This run uses the IHP SG13G2 PDK with a modified .lib file. The gates' delay, capacitance and power values were changed, so the results differ from those of the original IHP SG13G2. The other PDK files (.lef, .gds, wire RC) are unchanged.

## config.mk

```make
export PLATFORM = ihp-sg13g2
export DESIGN_NAME = sram_arbiter
export DESIGN_NICKNAME = d
export VERILOG_FILES = /design/src/rtl/sram_arbiter.sv
export SDC_FILE = /design/constraint.sdc
export NUM_CORES = 1
export LEC_CHECK = 0
export BUFFER_PORTS_ARGS = -buffer_cell sg13g2_buf_2
export CORE_MARGIN = 20
export CORE_UTILIZATION = 43
export CTS_BUF_LIST = sg13g2_buf_8 sg13g2_buf_16
export CTS_CLUSTER_DIAMETER = 120
export DETAILED_ROUTE_END_ITERATION = 7
export LIB_FILES = /design/modified/sg13g2_stdcell_typ_1p20V_25C.lib
export PLACE_DENSITY = 0.76
export REMOVE_ABC_BUFFERS = 1
export SLEW_MARGIN = 20
export SYNTH_ARGS = -nofsm -noshare
export SYNTH_HDL_FRONTEND = slang
export SYNTH_SLANG_ARGS = --single-unit
```

## constraint.sdc

```tcl
create_clock -name avm_clk -period 0.88 [get_ports avm_clk]
set_input_delay 0 -clock avm_clk [delete_from_list [all_inputs] [get_ports avm_clk]]
set_output_delay 0 -clock avm_clk [all_outputs]
set_load 0.02 [all_outputs]
```

## src/rtl/sram_arbiter.sv

```systemverilog
// Three-port SRAM arbiter (display > loader/core round-robin) driving an async SRAM.
// Latency: gnt one cycle after req is sampled, read data one cycle later; 2 cycles per access.
// Backpressure: requesters hold req/payload until gnt; display may starve loader/core while it keeps requesting.
module sram_arbiter #(
    parameter int ADDR_W = 20,
    parameter int DATA_W = 16
) (
    input  logic              avm_clk,
    input  logic              avm_rst_n,
    input  logic              i_ld_req,
    input  logic [ADDR_W-1:0] i_ld_addr,
    input  logic [DATA_W-1:0] i_ld_wdata,
    output logic              o_ld_gnt,
    input  logic              i_cr_req,
    input  logic              i_cr_we,
    input  logic [ADDR_W-1:0] i_cr_addr,
    input  logic [DATA_W-1:0] i_cr_wdata,
    output logic              o_cr_gnt,
    output logic              o_cr_rvalid,
    output logic [DATA_W-1:0] o_cr_rdata,
    input  logic              i_dp_req,
    input  logic [ADDR_W-1:0] i_dp_addr,
    output logic              o_dp_gnt,
    output logic              o_dp_rvalid,
    output logic [DATA_W-1:0] o_dp_rdata,
    output logic [ADDR_W-1:0] o_sram_addr,
    output logic [DATA_W-1:0] o_sram_dq,
    output logic              o_sram_dq_oe,
    input  logic [DATA_W-1:0] i_sram_dq,
    output logic              o_sram_ce_n,
    output logic              o_sram_oe_n,
    output logic              o_sram_we_n,
    output logic              o_sram_lb_n,
    output logic              o_sram_ub_n
);

    typedef enum logic [1:0] {S_IDLE, S_ACCESS, S_DONE} state_t;
    typedef enum logic [1:0] {OWN_LD, OWN_CR, OWN_DP} owner_t;

    state_t            state_q, state_d;
    owner_t            owner_q, owner_d;
    logic              ptr_q, ptr_d;      // 0: loader preferred, 1: core preferred
    logic              we_q, we_d;
    logic [ADDR_W-1:0] addr_q, addr_d;
    logic [DATA_W-1:0] wdata_q, wdata_d;
    logic              ld_gnt_q, ld_gnt_d;
    logic              cr_gnt_q, cr_gnt_d;
    logic              dp_gnt_q, dp_gnt_d;
    logic              cr_rvalid_q, cr_rvalid_d;
    logic              dp_rvalid_q, dp_rvalid_d;
    logic [DATA_W-1:0] cr_rdata_q, cr_rdata_d;
    logic [DATA_W-1:0] dp_rdata_q, dp_rdata_d;
    logic              ce_n_q, ce_n_d;
    logic              oe_n_q, oe_n_d;
    logic              we_n_q, we_n_d;
    logic              dq_oe_q, dq_oe_d;

    logic pick_ld, pick_cr;

    always_comb begin
        pick_ld = !i_dp_req && i_ld_req && (!i_cr_req || !ptr_q);
        pick_cr = !i_dp_req && i_cr_req && (!i_ld_req || ptr_q);

        state_d     = state_q;
        owner_d     = owner_q;
        ptr_d       = ptr_q;
        we_d        = we_q;
        addr_d      = addr_q;
        wdata_d     = wdata_q;
        ld_gnt_d    = 1'b0;
        cr_gnt_d    = 1'b0;
        dp_gnt_d    = 1'b0;
        cr_rvalid_d = 1'b0;
        dp_rvalid_d = 1'b0;
        cr_rdata_d  = cr_rdata_q;
        dp_rdata_d  = dp_rdata_q;

        case (state_q)
            S_ACCESS: begin
                state_d = S_DONE;
                // Read data is captured at the end of the first access cycle.
                if (!we_q && owner_q == OWN_CR) begin
                    cr_rdata_d  = i_sram_dq;
                    cr_rvalid_d = 1'b1;
                end
                if (!we_q && owner_q == OWN_DP) begin
                    dp_rdata_d  = i_sram_dq;
                    dp_rvalid_d = 1'b1;
                end
            end
            default: begin
                if (i_dp_req) begin
                    state_d  = S_ACCESS;
                    owner_d  = OWN_DP;
                    we_d     = 1'b0;
                    addr_d   = i_dp_addr;
                    dp_gnt_d = 1'b1;
                end else if (pick_ld) begin
                    state_d  = S_ACCESS;
                    owner_d  = OWN_LD;
                    we_d     = 1'b1;
                    addr_d   = i_ld_addr;
                    wdata_d  = i_ld_wdata;
                    ld_gnt_d = 1'b1;
                    ptr_d    = ~ptr_q;
                end else if (pick_cr) begin
                    state_d  = S_ACCESS;
                    owner_d  = OWN_CR;
                    we_d     = i_cr_we;
                    addr_d   = i_cr_addr;
                    wdata_d  = i_cr_wdata;
                    cr_gnt_d = 1'b1;
                    ptr_d    = ~ptr_q;
                end else begin
                    state_d = S_IDLE;
                end
            end
        endcase

        // Strobes are registered from the next state so they line up with the access cycles.
        ce_n_d  = (state_d == S_IDLE);
        we_n_d  = !(state_d == S_ACCESS && we_d);
        oe_n_d  = (state_d == S_IDLE) || we_d;
        dq_oe_d = (state_d != S_IDLE) && we_d;
    end

    always_ff @(posedge avm_clk or negedge avm_rst_n) begin
        if (!avm_rst_n) begin
            state_q     <= S_IDLE;
            owner_q     <= OWN_LD;
            ptr_q       <= 1'b0;
            we_q        <= 1'b0;
            addr_q      <= '0;
            wdata_q     <= '0;
            ld_gnt_q    <= 1'b0;
            cr_gnt_q    <= 1'b0;
            dp_gnt_q    <= 1'b0;
            cr_rvalid_q <= 1'b0;
            dp_rvalid_q <= 1'b0;
            cr_rdata_q  <= '0;
            dp_rdata_q  <= '0;
            ce_n_q      <= 1'b1;
            oe_n_q      <= 1'b1;
            we_n_q      <= 1'b1;
            dq_oe_q     <= 1'b0;
        end else begin
            state_q     <= state_d;
            owner_q     <= owner_d;
            ptr_q       <= ptr_d;
            we_q        <= we_d;
            addr_q      <= addr_d;
            wdata_q     <= wdata_d;
            ld_gnt_q    <= ld_gnt_d;
            cr_gnt_q    <= cr_gnt_d;
            dp_gnt_q    <= dp_gnt_d;
            cr_rvalid_q <= cr_rvalid_d;
            dp_rvalid_q <= dp_rvalid_d;
            cr_rdata_q  <= cr_rdata_d;
            dp_rdata_q  <= dp_rdata_d;
            ce_n_q      <= ce_n_d;
            oe_n_q      <= oe_n_d;
            we_n_q      <= we_n_d;
            dq_oe_q     <= dq_oe_d;
        end
    end

    assign o_ld_gnt     = ld_gnt_q;
    assign o_cr_gnt     = cr_gnt_q;
    assign o_dp_gnt     = dp_gnt_q;
    assign o_cr_rvalid  = cr_rvalid_q;
    assign o_dp_rvalid  = dp_rvalid_q;
    assign o_cr_rdata   = cr_rdata_q;
    assign o_dp_rdata   = dp_rdata_q;
    assign o_sram_addr  = addr_q;
    assign o_sram_dq    = wdata_q;
    assign o_sram_dq_oe = dq_oe_q;
    assign o_sram_ce_n  = ce_n_q;
    assign o_sram_oe_n  = oe_n_q;
    assign o_sram_we_n  = we_n_q;
    assign o_sram_lb_n  = ce_n_q;
    assign o_sram_ub_n  = ce_n_q;

endmodule
```

## ihp-sg13g2_excerpts/config.mk

```make
# Some lines of ihp-sg13g2/config.mk
# A value set with ?= is a default, which the design's own settings replace.
export DONT_USE_CELLS += \
sg13g2_lgcp_1 \
sg13g2_sighold \
sg13g2_slgcp_1 \
sg13g2_dfrbp_2
export IO_PLACER_V ?= Metal2
export IO_PLACER_H ?= Metal3
export CORE_MARGIN ?= 17.5
export PLACE_DENSITY ?= 0.65
export MIN_ROUTING_LAYER    ?= Metal2
export MAX_ROUTING_LAYER    ?= Metal5
```

## ihp-sg13g2_excerpts/tech.lef

```lef
# Some lines of ihp-sg13g2/lef/sg13g2_tech.lef
LAYER Metal2
  TYPE ROUTING ;
  DIRECTION VERTICAL ;
  PITCH 0.48 ;
  WIDTH 0.20 ;
END Metal2
LAYER Metal3
  TYPE ROUTING ;
  DIRECTION HORIZONTAL ;
  PITCH 0.42 ;
  WIDTH 0.20 ;
END Metal3
LAYER Metal4
  TYPE ROUTING ;
  DIRECTION VERTICAL ;
  PITCH 0.48 ;
  WIDTH 0.20 ;
END Metal4
LAYER Metal5
  TYPE ROUTING ;
  DIRECTION HORIZONTAL ;
  PITCH 0.42 ;
  WIDTH 0.20 ;
END Metal5
# Some lines of ihp-sg13g2/lef/sg13g2_stdcell.lef
SITE CoreSite
  CLASS CORE ;
  SIZE 0.48 BY 3.78 ;
END CoreSite
```

## ihp-sg13g2_excerpts/setRC.tcl

```tcl
# Some lines of ihp-sg13g2/setRC.tcl
# kohm/um and pF/um, for estimates until the routed wires are extracted.
set_layer_rc -layer Metal2 -resistance 2.53519E-03 -capacitance 1.69121E-04
set_layer_rc -layer Metal3 -resistance 1.54329E-03 -capacitance 1.82832E-04
set_layer_rc -layer Metal4 -resistance 6.31424E-04 -capacitance 1.66454E-04
set_layer_rc -layer Metal5 -resistance 6.84051E-04 -capacitance 8.57431E-05
set_wire_rc -signal -resistance 2.07259E-03 -capacitance 1.73072E-04
set_wire_rc -clock -resistance 2.48603E-03 -capacitance 1.44812E-04
```

## ihp-sg13g2_excerpts/modified/cells.lib

```liberty
/* modified .lib (not the original values) */
/* An excerpt, not the whole library; the values are the modified ones that the flow read. It holds,
   for a selection of cell families, the type with the most instances after synthesis. It also
   covers part of the worst setup path after layout. Delay tables are given for some arcs of that
   path, cut to the rows and columns near its slews and loads. Where several tables fit an arc's
   edges, the slowest sets its delay; tables that set no delay on this path are left out. Further
   tables are examples, with their first few index points only. Everything else is left out. */
/* /design/modified/sg13g2_stdcell_typ_1p20V_25C.lib (modified) */
library (sg13g2_stdcell_typ_1p20V_25C) {
  delay_model : table_lookup;
  capacitive_load_unit (1,pf);
  leakage_power_unit : "1pW";
  time_unit : "1ns";
  voltage_unit : "1V";
  nom_voltage : 1.2;
  power_lut_template (POWER_7x7ds1) {
    variable_1 : input_transition_time;
    variable_2 : total_output_net_capacitance;
  }
  lu_table_template (TIMING_DELAY_7x7ds1) {
    variable_1 : input_net_transition;
    variable_2 : total_output_net_capacitance;
  }
  power_lut_template (passive_POWER_7x1ds1) {
    variable_1 : input_transition_time;
  }
  cell (sg13g2_a22oi_1) {
    area : 10.8486;
    cell_leakage_power : 138.865;
    pin (Y) {
      direction : "output";
      function : "!((A1*A2)+(B1*B2))";
      timing () {
        related_pin : "A2";
        timing_sense : negative_unate;
        timing_type : combinational;
        when : "(A1 * B1)";
        cell_rise (TIMING_DELAY_7x7ds1) {
          index_1 ("0.0186, 0.0966, 0.174");
          index_2 ("0.001, 0.0234");
          values ( \
            "0.0871758, 0.272881", \
            "0.129841, 0.32085", \
            "0.156549, 0.361117" \
          );
        }
      }
      internal_power () {
        related_pin : "B2";
        rise_power (POWER_7x7ds1) {
          index_1 ("0.0186, 0.0966");
          index_2 ("0.001, 0.0234");
          values ( \
            "0.00335219, 0.00366873", \
            "0.00300915, 0.00337582" \
          );
        }
      }
    }
    pin (A1) {
      direction : "input";
      capacitance : 0.00307257;
    }
    pin (A2) {
      direction : "input";
      capacitance : 0.00306473;
    }
    pin (B1) {
      direction : "input";
      capacitance : 0.00300749;
    }
    pin (B2) {
      direction : "input";
      capacitance : 0.00298524;
    }
  }
  cell (sg13g2_and2_1) {
    area : 9.072;
    cell_leakage_power : 107.336;
    pin (X) {
      direction : "output";
      function : "(A*B)";
      timing () {
        related_pin : "A";
        timing_sense : positive_unate;
        timing_type : combinational;
        cell_rise (TIMING_DELAY_7x7ds1) {
          index_1 ("0.0186, 0.0966, 0.174");
          index_2 ("0.001, 0.0234");
          values ( \
            "0.0649715, 0.13238", \
            "0.0965175, 0.16488", \
            "0.117219, 0.186391" \
          );
        }
      }
    }
    pin (A) {
      direction : "input";
      capacitance : 0.00172894;
    }
    pin (B) {
      direction : "input";
      capacitance : 0.00172456;
    }
  }
  cell (sg13g2_buf_4) {
    area : 14.5152;
    cell_leakage_power : 333.98;
    pin (X) {
      direction : "output";
      function : "A";
    }
    pin (A) {
      direction : "input";
      capacitance : 0.00329491;
    }
  }
  cell (sg13g2_buf_8) {
    area : 23.5872;
    pin (X) {
      direction : "output";
      function : "A";
      timing () {
        related_pin : "A";
        timing_sense : positive_unate;
        timing_type : combinational;
        cell_fall (TIMING_DELAY_7x7ds1) {
          index_1 ("0.0186, 0.0966, 0.174");
          index_2 ("0.001, 0.1872");
          values ( \
            "0.0624104, 0.127298", \
            "0.099196, 0.165281", \
            "0.123688, 0.191915" \
          );
        }
      }
    }
    pin (A) {
      direction : "input";
      capacitance : 0.00762354;
    }
  }
  cell (sg13g2_dfrbpq_1) {
    area : 48.9888;
    cell_leakage_power : 428.833;
    pin (Q) {
      direction : "output";
      function : "IQ";
      timing () {
        related_pin : "CLK";
        timing_sense : non_unate;
        timing_type : rising_edge;
        cell_rise (TIMING_DELAY_7x7ds1) {
          index_1 ("0.0186, 0.0966");
          index_2 ("0.001, 0.0234");
          values ( \
            "0.139118, 0.197185", \
            "0.172556, 0.231135" \
          );
        }
      }
    }
    pin (CLK) {
      direction : "input";
      capacitance : 0.0026035;
      internal_power () {
        rise_power (passive_POWER_7x1ds1) {
          index_1 ("0.0186, 0.0966, 0.174");
          values ( \
            "0.00961072, 0.00927463, 0.0092976" \
          );
        }
      }
    }
    pin (D) {
      direction : "input";
      capacitance : 0.00133444;
    }
    pin (RESET_B) {
      direction : "input";
      capacitance : 0.00478146;
    }
    ff (IQ,IQN) {
      clear : "RESET_B'";
      clocked_on : "CLK";
      next_state : "D";
    }
  }
  cell (sg13g2_inv_1) {
    area : 5.4432;
    cell_leakage_power : 85.6844;
    pin (Y) {
      direction : "output";
      function : "!(A)";
    }
    pin (A) {
      direction : "input";
      capacitance : 0.00235131;
    }
  }
  cell (sg13g2_inv_4) {
    area : 10.8864;
    pin (Y) {
      direction : "output";
      function : "!(A)";
      timing () {
        related_pin : "A";
        timing_sense : negative_unate;
        timing_type : combinational;
        cell_fall (TIMING_DELAY_7x7ds1) {
          index_1 ("0.0186, 0.0966, 0.174");
          index_2 ("0.001, 0.0936");
          values ( \
            "0.0243969, 0.108171", \
            "0.0479705, 0.176515", \
            "0.0599009, 0.227441" \
          );
        }
      }
    }
    pin (A) {
      direction : "input";
      capacitance : 0.0092013;
    }
  }
  cell (sg13g2_mux2_1) {
    area : 18.144;
    cell_leakage_power : 364.582;
    pin (X) {
      direction : "output";
      function : "(!S*A0)+(S*A1)";
      timing () {
        related_pin : "A0";
        timing_sense : positive_unate;
        timing_type : combinational;
        cell_rise (TIMING_DELAY_7x7ds1) {
          index_1 ("0.0186, 0.0966, 0.174");
          index_2 ("0.001, 0.0234, 0.039");
          values ( \
            "0.0839835, 0.159055, 0.206242", \
            "0.121735, 0.19716, 0.24445", \
            "0.147425, 0.2238, 0.271242" \
          );
        }
      }
      internal_power () {
        related_pin : "S";
        rise_power (POWER_7x7ds1) {
          index_1 ("0.0186, 0.0966, 0.174");
          index_2 ("0.001, 0.0234, 0.039");
          values ( \
            "0.0106198, 0.0110651, 0.0110973", \
            "0.010513, 0.0109357, 0.011004", \
            "0.0104764, 0.0108163, 0.0108884" \
          );
        }
      }
    }
    pin (A0) {
      direction : "input";
      capacitance : 0.00189077;
    }
    pin (A1) {
      direction : "input";
      capacitance : 0.00196153;
    }
    pin (S) {
      direction : "input";
      capacitance : 0.00343421;
    }
  }
  cell (sg13g2_nand2_1) {
    area : 7.2576;
    cell_leakage_power : 95.8698;
    pin (Y) {
      direction : "output";
      function : "!(A*B)";
    }
    pin (A) {
      direction : "input";
      capacitance : 0.00222217;
    }
    pin (B) {
      direction : "input";
      capacitance : 0.00229315;
    }
  }
  cell (sg13g2_nand2b_2) {
    area : 14.5152;
    pin (Y) {
      direction : "output";
      function : "!(!A_N*B)";
      timing () {
        related_pin : "A_N";
        timing_sense : positive_unate;
        timing_type : combinational;
        cell_rise (TIMING_DELAY_7x7ds1) {
          index_1 ("0.0186, 0.0966");
          index_2 ("0.001, 0.0468, 0.078");
          values ( \
            "0.0889495, 0.178461, 0.235497", \
            "0.140581, 0.230916, 0.287981" \
          );
        }
      }
    }
    pin (A_N) {
      direction : "input";
      capacitance : 0.00169375;
    }
    pin (B) {
      direction : "input";
      capacitance : 0.00432406;
    }
  }
  cell (sg13g2_nor3_1) {
    area : 9.072;
    cell_leakage_power : 130.265;
    pin (Y) {
      direction : "output";
      function : "!(A+B+C)";
      timing () {
        related_pin : "A";
        timing_sense : negative_unate;
        timing_type : combinational;
        cell_rise (TIMING_DELAY_7x7ds1) {
          index_1 ("0.0186, 0.0966");
          index_2 ("0.001, 0.0234, 0.039");
          values ( \
            "0.0706253, 0.253554, 0.379171", \
            "0.0941528, 0.278745, 0.404756" \
          );
        }
      }
    }
    pin (A) {
      direction : "input";
      capacitance : 0.00228834;
    }
    pin (B) {
      direction : "input";
      capacitance : 0.00229692;
    }
    pin (C) {
      direction : "input";
      capacitance : 0.00220306;
    }
  }
  cell (sg13g2_o21ai_1) {
    area : 9.072;
    cell_leakage_power : 131.706;
    pin (Y) {
      direction : "output";
      function : "!((A1+A2)*B1)";
      timing () {
        related_pin : "A1";
        timing_sense : negative_unate;
        timing_type : combinational;
        cell_rise (TIMING_DELAY_7x7ds1) {
          index_1 ("0.0186, 0.0966, 0.174");
          index_2 ("0.001, 0.0234");
          values ( \
            "0.0909044, 0.304133", \
            "0.129674, 0.348204", \
            "0.154882, 0.38592" \
          );
        }
      }
    }
    pin (A1) {
      direction : "input";
      capacitance : 0.00289953;
    }
    pin (A2) {
      direction : "input";
      capacitance : 0.00287292;
    }
    pin (B1) {
      direction : "input";
      capacitance : 0.00276028;
    }
  }
  cell (sg13g2_or2_1) {
    area : 9.072;
    cell_leakage_power : 135.576;
    pin (X) {
      direction : "output";
      function : "(A+B)";
    }
    pin (A) {
      direction : "input";
      capacitance : 0.00175281;
    }
    pin (B) {
      direction : "input";
      capacitance : 0.00163096;
    }
  }
  cell (sg13g2_or2_2) {
    area : 10.8864;
    pin (X) {
      direction : "output";
      function : "(A+B)";
      timing () {
        related_pin : "A";
        timing_sense : positive_unate;
        timing_type : combinational;
        cell_fall (TIMING_DELAY_7x7ds1) {
          index_1 ("0.0186, 0.0966");
          index_2 ("0.001, 0.0468");
          values ( \
            "0.112129, 0.185087", \
            "0.140639, 0.214082" \
          );
        }
      }
    }
    pin (A) {
      direction : "input";
      capacitance : 0.00174382;
    }
    pin (B) {
      direction : "input";
      capacitance : 0.00162138;
    }
  }
  cell (sg13g2_xor2_1) {
    area : 14.5152;
    cell_leakage_power : 219.932;
    pin (X) {
      direction : "output";
      function : "(A^B)";
      timing () {
        related_pin : "A";
        timing_sense : non_unate;
        timing_type : combinational;
        cell_rise (TIMING_DELAY_7x7ds1) {
          index_1 ("0.0186, 0.0966");
          index_2 ("0.001, 0.0234, 0.039");
          values ( \
            "0.0757568, 0.24596, 0.362533", \
            "0.112668, 0.288659, 0.405611" \
          );
        }
      }
    }
    pin (A) {
      direction : "input";
      capacitance : 0.0052282;
    }
    pin (B) {
      direction : "input";
      capacitance : 0.00467341;
    }
  }
}
```

Results with the modified .lib:
Use of the excerpt's cells after synthesis:

Instances and area
* dfrbpq_1: count 83, total area 4066.1 um2
* mux2_1: count 68, total area 1233.8 um2
* a22oi_1: count 32, total area 347.2 um2
* inv_1: count 31, total area 168.7 um2
* nor3_1: count 7, total area 63.5 um2
* buf_4: count 6, total area 87.1 um2
* nand2_1: count 6, total area 43.5 um2
* o21ai_1: count 5, total area 45.4 um2
* buf_8: count 4, total area 94.3 um2
* nand2b_2: count 2, total area 29.0 um2
* xor2_1: count 1, total area 14.5 um2
* and2_1: count 1, total area 9.1 um2
* or2_1: count 1, total area 9.1 um2
* other types (10): count 43, total area 399.2 um2
* total: count 290, total area 6610.5 um2

Worst setup path after layout, arc by arc:

Extracted parasitics: loads include the wires, and delays are computed at the effective capacitance, not at the whole load.

* kind: reg-to-reg
* launch clock arrival: 0.2655 ns

Arcs
* dfrbpq_1: timing arc CLK to Q, edges rise to rise, wire delay to the input 0.0000 ns, input transition 0.0256 ns, fanout 1, load 0.0028 pF, cell delay 0.1466 ns
* nand2b_2: timing arc A_N to Y, edges rise to rise, wire delay to the input 0.0000 ns, input transition 0.0208 ns, fanout 3, load 0.0175 pF, cell delay 0.1226 ns
* inv_4: timing arc A to Y, edges rise to fall, wire delay to the input 0.0002 ns, input transition 0.0669 ns, fanout 3, load 0.0198 pF, cell delay 0.0615 ns
* or2_2: timing arc A to X, edges fall to fall, wire delay to the input 0.0002 ns, input transition 0.0424 ns, fanout 3, load 0.0287 pF, cell delay 0.1649 ns
* buf_8: timing arc A to X, edges fall to fall, wire delay to the input 0.0002 ns, input transition 0.0660 ns, fanout 5, load 0.0423 pF, cell delay 0.0991 ns
* buf_2: timing arc A to X, edges fall to fall, wire delay to the input 0.0005 ns, input transition 0.0313 ns, fanout 1, load 0.0107 pF, cell delay 0.0792 ns
* buf_8: timing arc A to X, edges fall to fall, wire delay to the input 0.0001 ns, input transition 0.0288 ns, fanout 2, load 0.0123 pF, cell delay 0.0712 ns
* buf_1: timing arc A to X, edges fall to fall, wire delay to the input 0.0001 ns, input transition 0.0203 ns, fanout 1, load 0.0053 pF, cell delay 0.0633 ns
* a22oi_1: timing arc A2 to Y, edges fall to rise, wire delay to the input 0.0001 ns, input transition 0.0256 ns, fanout 1, load 0.0021 pF, cell delay 0.1005 ns

* arrival: 1.1758 ns
* required time: 1.0249 ns
* setup slack: -0.1509 ns

Results with the modified .lib:
==> results.cfg <==
[detailed_routing]
vias_per_cell = 5.485
postRouteAntennaNets = 0
drt_wl_total_um = 20060
drt-pass1-iter-count = 4
drt_iter0_markers = 160
drc = 0
wl_per_cell_um = 31.50
num_vias = 3494

[clock_tree]
clkTransAtPathRegs_ns = 0.03
htreeDepth = 4
cts_tree = done
cts_sinks = 83
clock-root-buffer = buf_8
clock_tree.buffer_depth = 2
numCtsBuffers = 17
clk_latency_ns = 0.27

[logic_synthesis]
ys_ff_latch = 83
yosysSeqAreaShare = 0.6151
synth_area_per_cell_sq_um = 22.80
synth_mux_area_frac = 0.1866
syn_area_sq_um = 6612
ys_types = 23
ys_warn_count = 1
netlist_instances = 290
synthSimpleGateAreaFrac = 0.03458
synth-xor-area-share = 0.002196
synth-compound-area-share = 0.09149
synth_comb_area_leader = multiplexers

[placed_design]
placed_area_sq_um = 8720
placed_cells = 520
io_buffer_count = 192
place_congestion = 0.5920
dp_hpwl_um = 13330

[outcome]
outcome = finished with violations
violations = fanout limit, setup timing

[timing]
rsz0062_at_grt = yes
worst_pin_slew_ns = 0.1681
hold_viol_final = 0
skew_ns = 0.005702
fanout_violations = 1
fmaxAchievable_mhz = 970.0
setup_ws_ns = -0.1509
hold_ws_ns = 0.02016
min_period_ns = 1.031
setup_viol = 74
relSlewSlack = 0.9330
final_max_slew_viol_count = 0
finalCritPeriodShare = 1.171

[finish]
drive_gt1_frac = 0.4647
instances_no_fill = 637
n_antenna_cell = 0
areaGrowthSynthToFinish_pct = 70.75
nets = 740
final_area_sq_um = 11290
finish.utilization = 0.7536

[die]
die_w_um = 164
initial_core_util = 0.4414
ios = 193
die_y_um = 164
core_sq_um = 14980
tap_cells = 0
rows = 32
die_area_sq_um = 26900

[global_route]
grt_max_degree = 17
grt_pass1_vias = 3714
gr-usage-all-layers = 0.09863
grt_pass1_wl_um = 28850
grt_antenna_before_repair = 0
overflow = 0

[power]
p_leak_nw = 352.2
peakVddDrop_v = 0.02387
p_per_area_nw_per_um2 = 1124
p_total_mw = 12.69

[setup_path]
start_kind = flop
endpoint_kind = flop
cp_max_fo = 5
critical_path_class = flop to flop
required_ns = 1.02
arrival_ns = 1.18

[job]
cap_violations = 0

[min_path]
hp-class = input port to flop
layout by cell type (no fill, tap or decap), types with 2 or more instances in the layout:
cell,synthesis,routed
dfrbpq_1,83,82
inv_1,31,43
nand2_2,0,3
nand2b_2,2,2
o21ai_1,5,5
nor2_2,1,2
a21oi_2,0,17
buf_16,0,18
buf_2,6,214
a221oi_1,4,4
mux2_1,68,68
a22oi_1,32,32
inv_4,0,2
nor4_2,0,2
buf_1,5,28
buf_4,6,2
buf_8,4,28
nand2_1,6,3
nor3_2,0,2
nor3_1,7,5
dlygate4sd3_1,0,65
nand2b_1,2,2
flip-flops by register name, indices dropped and copies added, names as in the netlist:
signal	cells
o_sram_addr	20
o_sram_oe_n	1
we_q	1
o_cr_gnt	1
ptr_q	1
o_sram_dq_oe	1
o_sram_we_n	1
o_dp_rdata	16
o_dp_gnt	1
o_cr_rdata	16
o_sram_ce_n	1
owner_q	2
o_ld_gnt	1
o_sram_dq	16
state_q	2
o_dp_rvalid	1
o_cr_rvalid	1
synthesized netlist by cell type, drive strengths merged:
library cell | n | area [sq um]
or2 | 1 | 9.072
nor4 | 2 | 21.77
a221oi | 4 | 58.06
inv | 34 | 190.5
nor3 | 7 | 63.50
buf | 21 | 272.2
and2 | 1 | 9.072
a21oi | 17 | 154.2
nand2 | 6 | 43.55
dfrbpq | 83 | 4066
nor2 | 3 | 25.40
mux2 | 68 | 1234
xor2 | 1 | 14.52
nand2b | 4 | 47.17
o21ai | 5 | 45.36
a22oi | 32 | 347.2
nand3 | 1 | 9.072
stage by stage:
step / TNS [ns] / setup slack (ns)
final: -5.874 / -0.1509
after global routing: -9.386 / -0.1924
after CTS: -3.851 / -0.1015
after detailed placement: -5.144 / -0.1719
after global placement: -3.315 / -0.08397
after floorplan: -35.31 / -0.5082
power by group:
| group | switching [mW] | total [mW] | internal, mW |
|---|---|---|---|
| clock network | 1.13 | 3.91 | 2.77 |
| logic | 1.37 | 2.96 | 1.59 |
| registers | 0.315 | 5.81 | 5.50 |
metal layers:
layer / part of all wire / routed length, um / track usage / vias up
Metal5: 0 / 0 / 0 / -
Metal4: 0.044 / 878 / 0.007866 / 0
Metal3: 0.39 / 7913 / 0.1383 / 111
Metal2: 0.56 / 11270 / 0.2644 / 1613
Metal1: - / - / - / 1770
final cells by class:
cell class	count	area, sq um
Clock buffer	17	749.3
Fill cell	535	3690
Timing Repair Buffer	338	3963
Sequential cell	83	4068
Inverter	34	210.5
Clock inverter	13	70.76
Multi-Input combinational cell	152	2228
critical path: stages (launching register included):
cell	delay (ns)
dfrbpq_1	0.15
nand2b_2	0.12
inv_4	0.06
or2_2	0.16
buf_8	0.10
buf_2	0.08
buf_8	0.07
buf_1	0.06
a22oi_1	0.10
path summary, 6_finish.rpt:
check	startpoint	end	slack (ns)	cells after the start
worst min-delay path	i_ld_addr[16]	o_sram_addr[16]	0.02	3
worst max register to register	state_q[1]	o_sram_addr[11]	-0.15	8
worst max-delay path	state_q[1]	o_sram_addr[11]	-0.15	8
worst min register to register	o_dp_rdata[10]	o_dp_rdata[10]	0.29	1
min in group asynchronous	avm_rst_n	o_cr_rdata[10]	0.34	2
max in group asynchronous	avm_rst_n	o_dp_rdata[12]	0.26	4
cell families after synthesis:
logic type,after synthesis
compound gates,58
xor+xnor,1
buf+inv,55
flops,83
mux,68
simple gates,25
what timing repair did:
action | CTS | global route
endpoints found under the hold margin | 68 | 0
pin swaps | 17 | 19
setup buffers | 17 | 9
hold buffers | 65 | 0
cloned | 0 | 0
resized for setup | 58 | 22
setup endpoints to repair | 72 | 75
No activity file was read; power rests on OpenSTA's default activity.
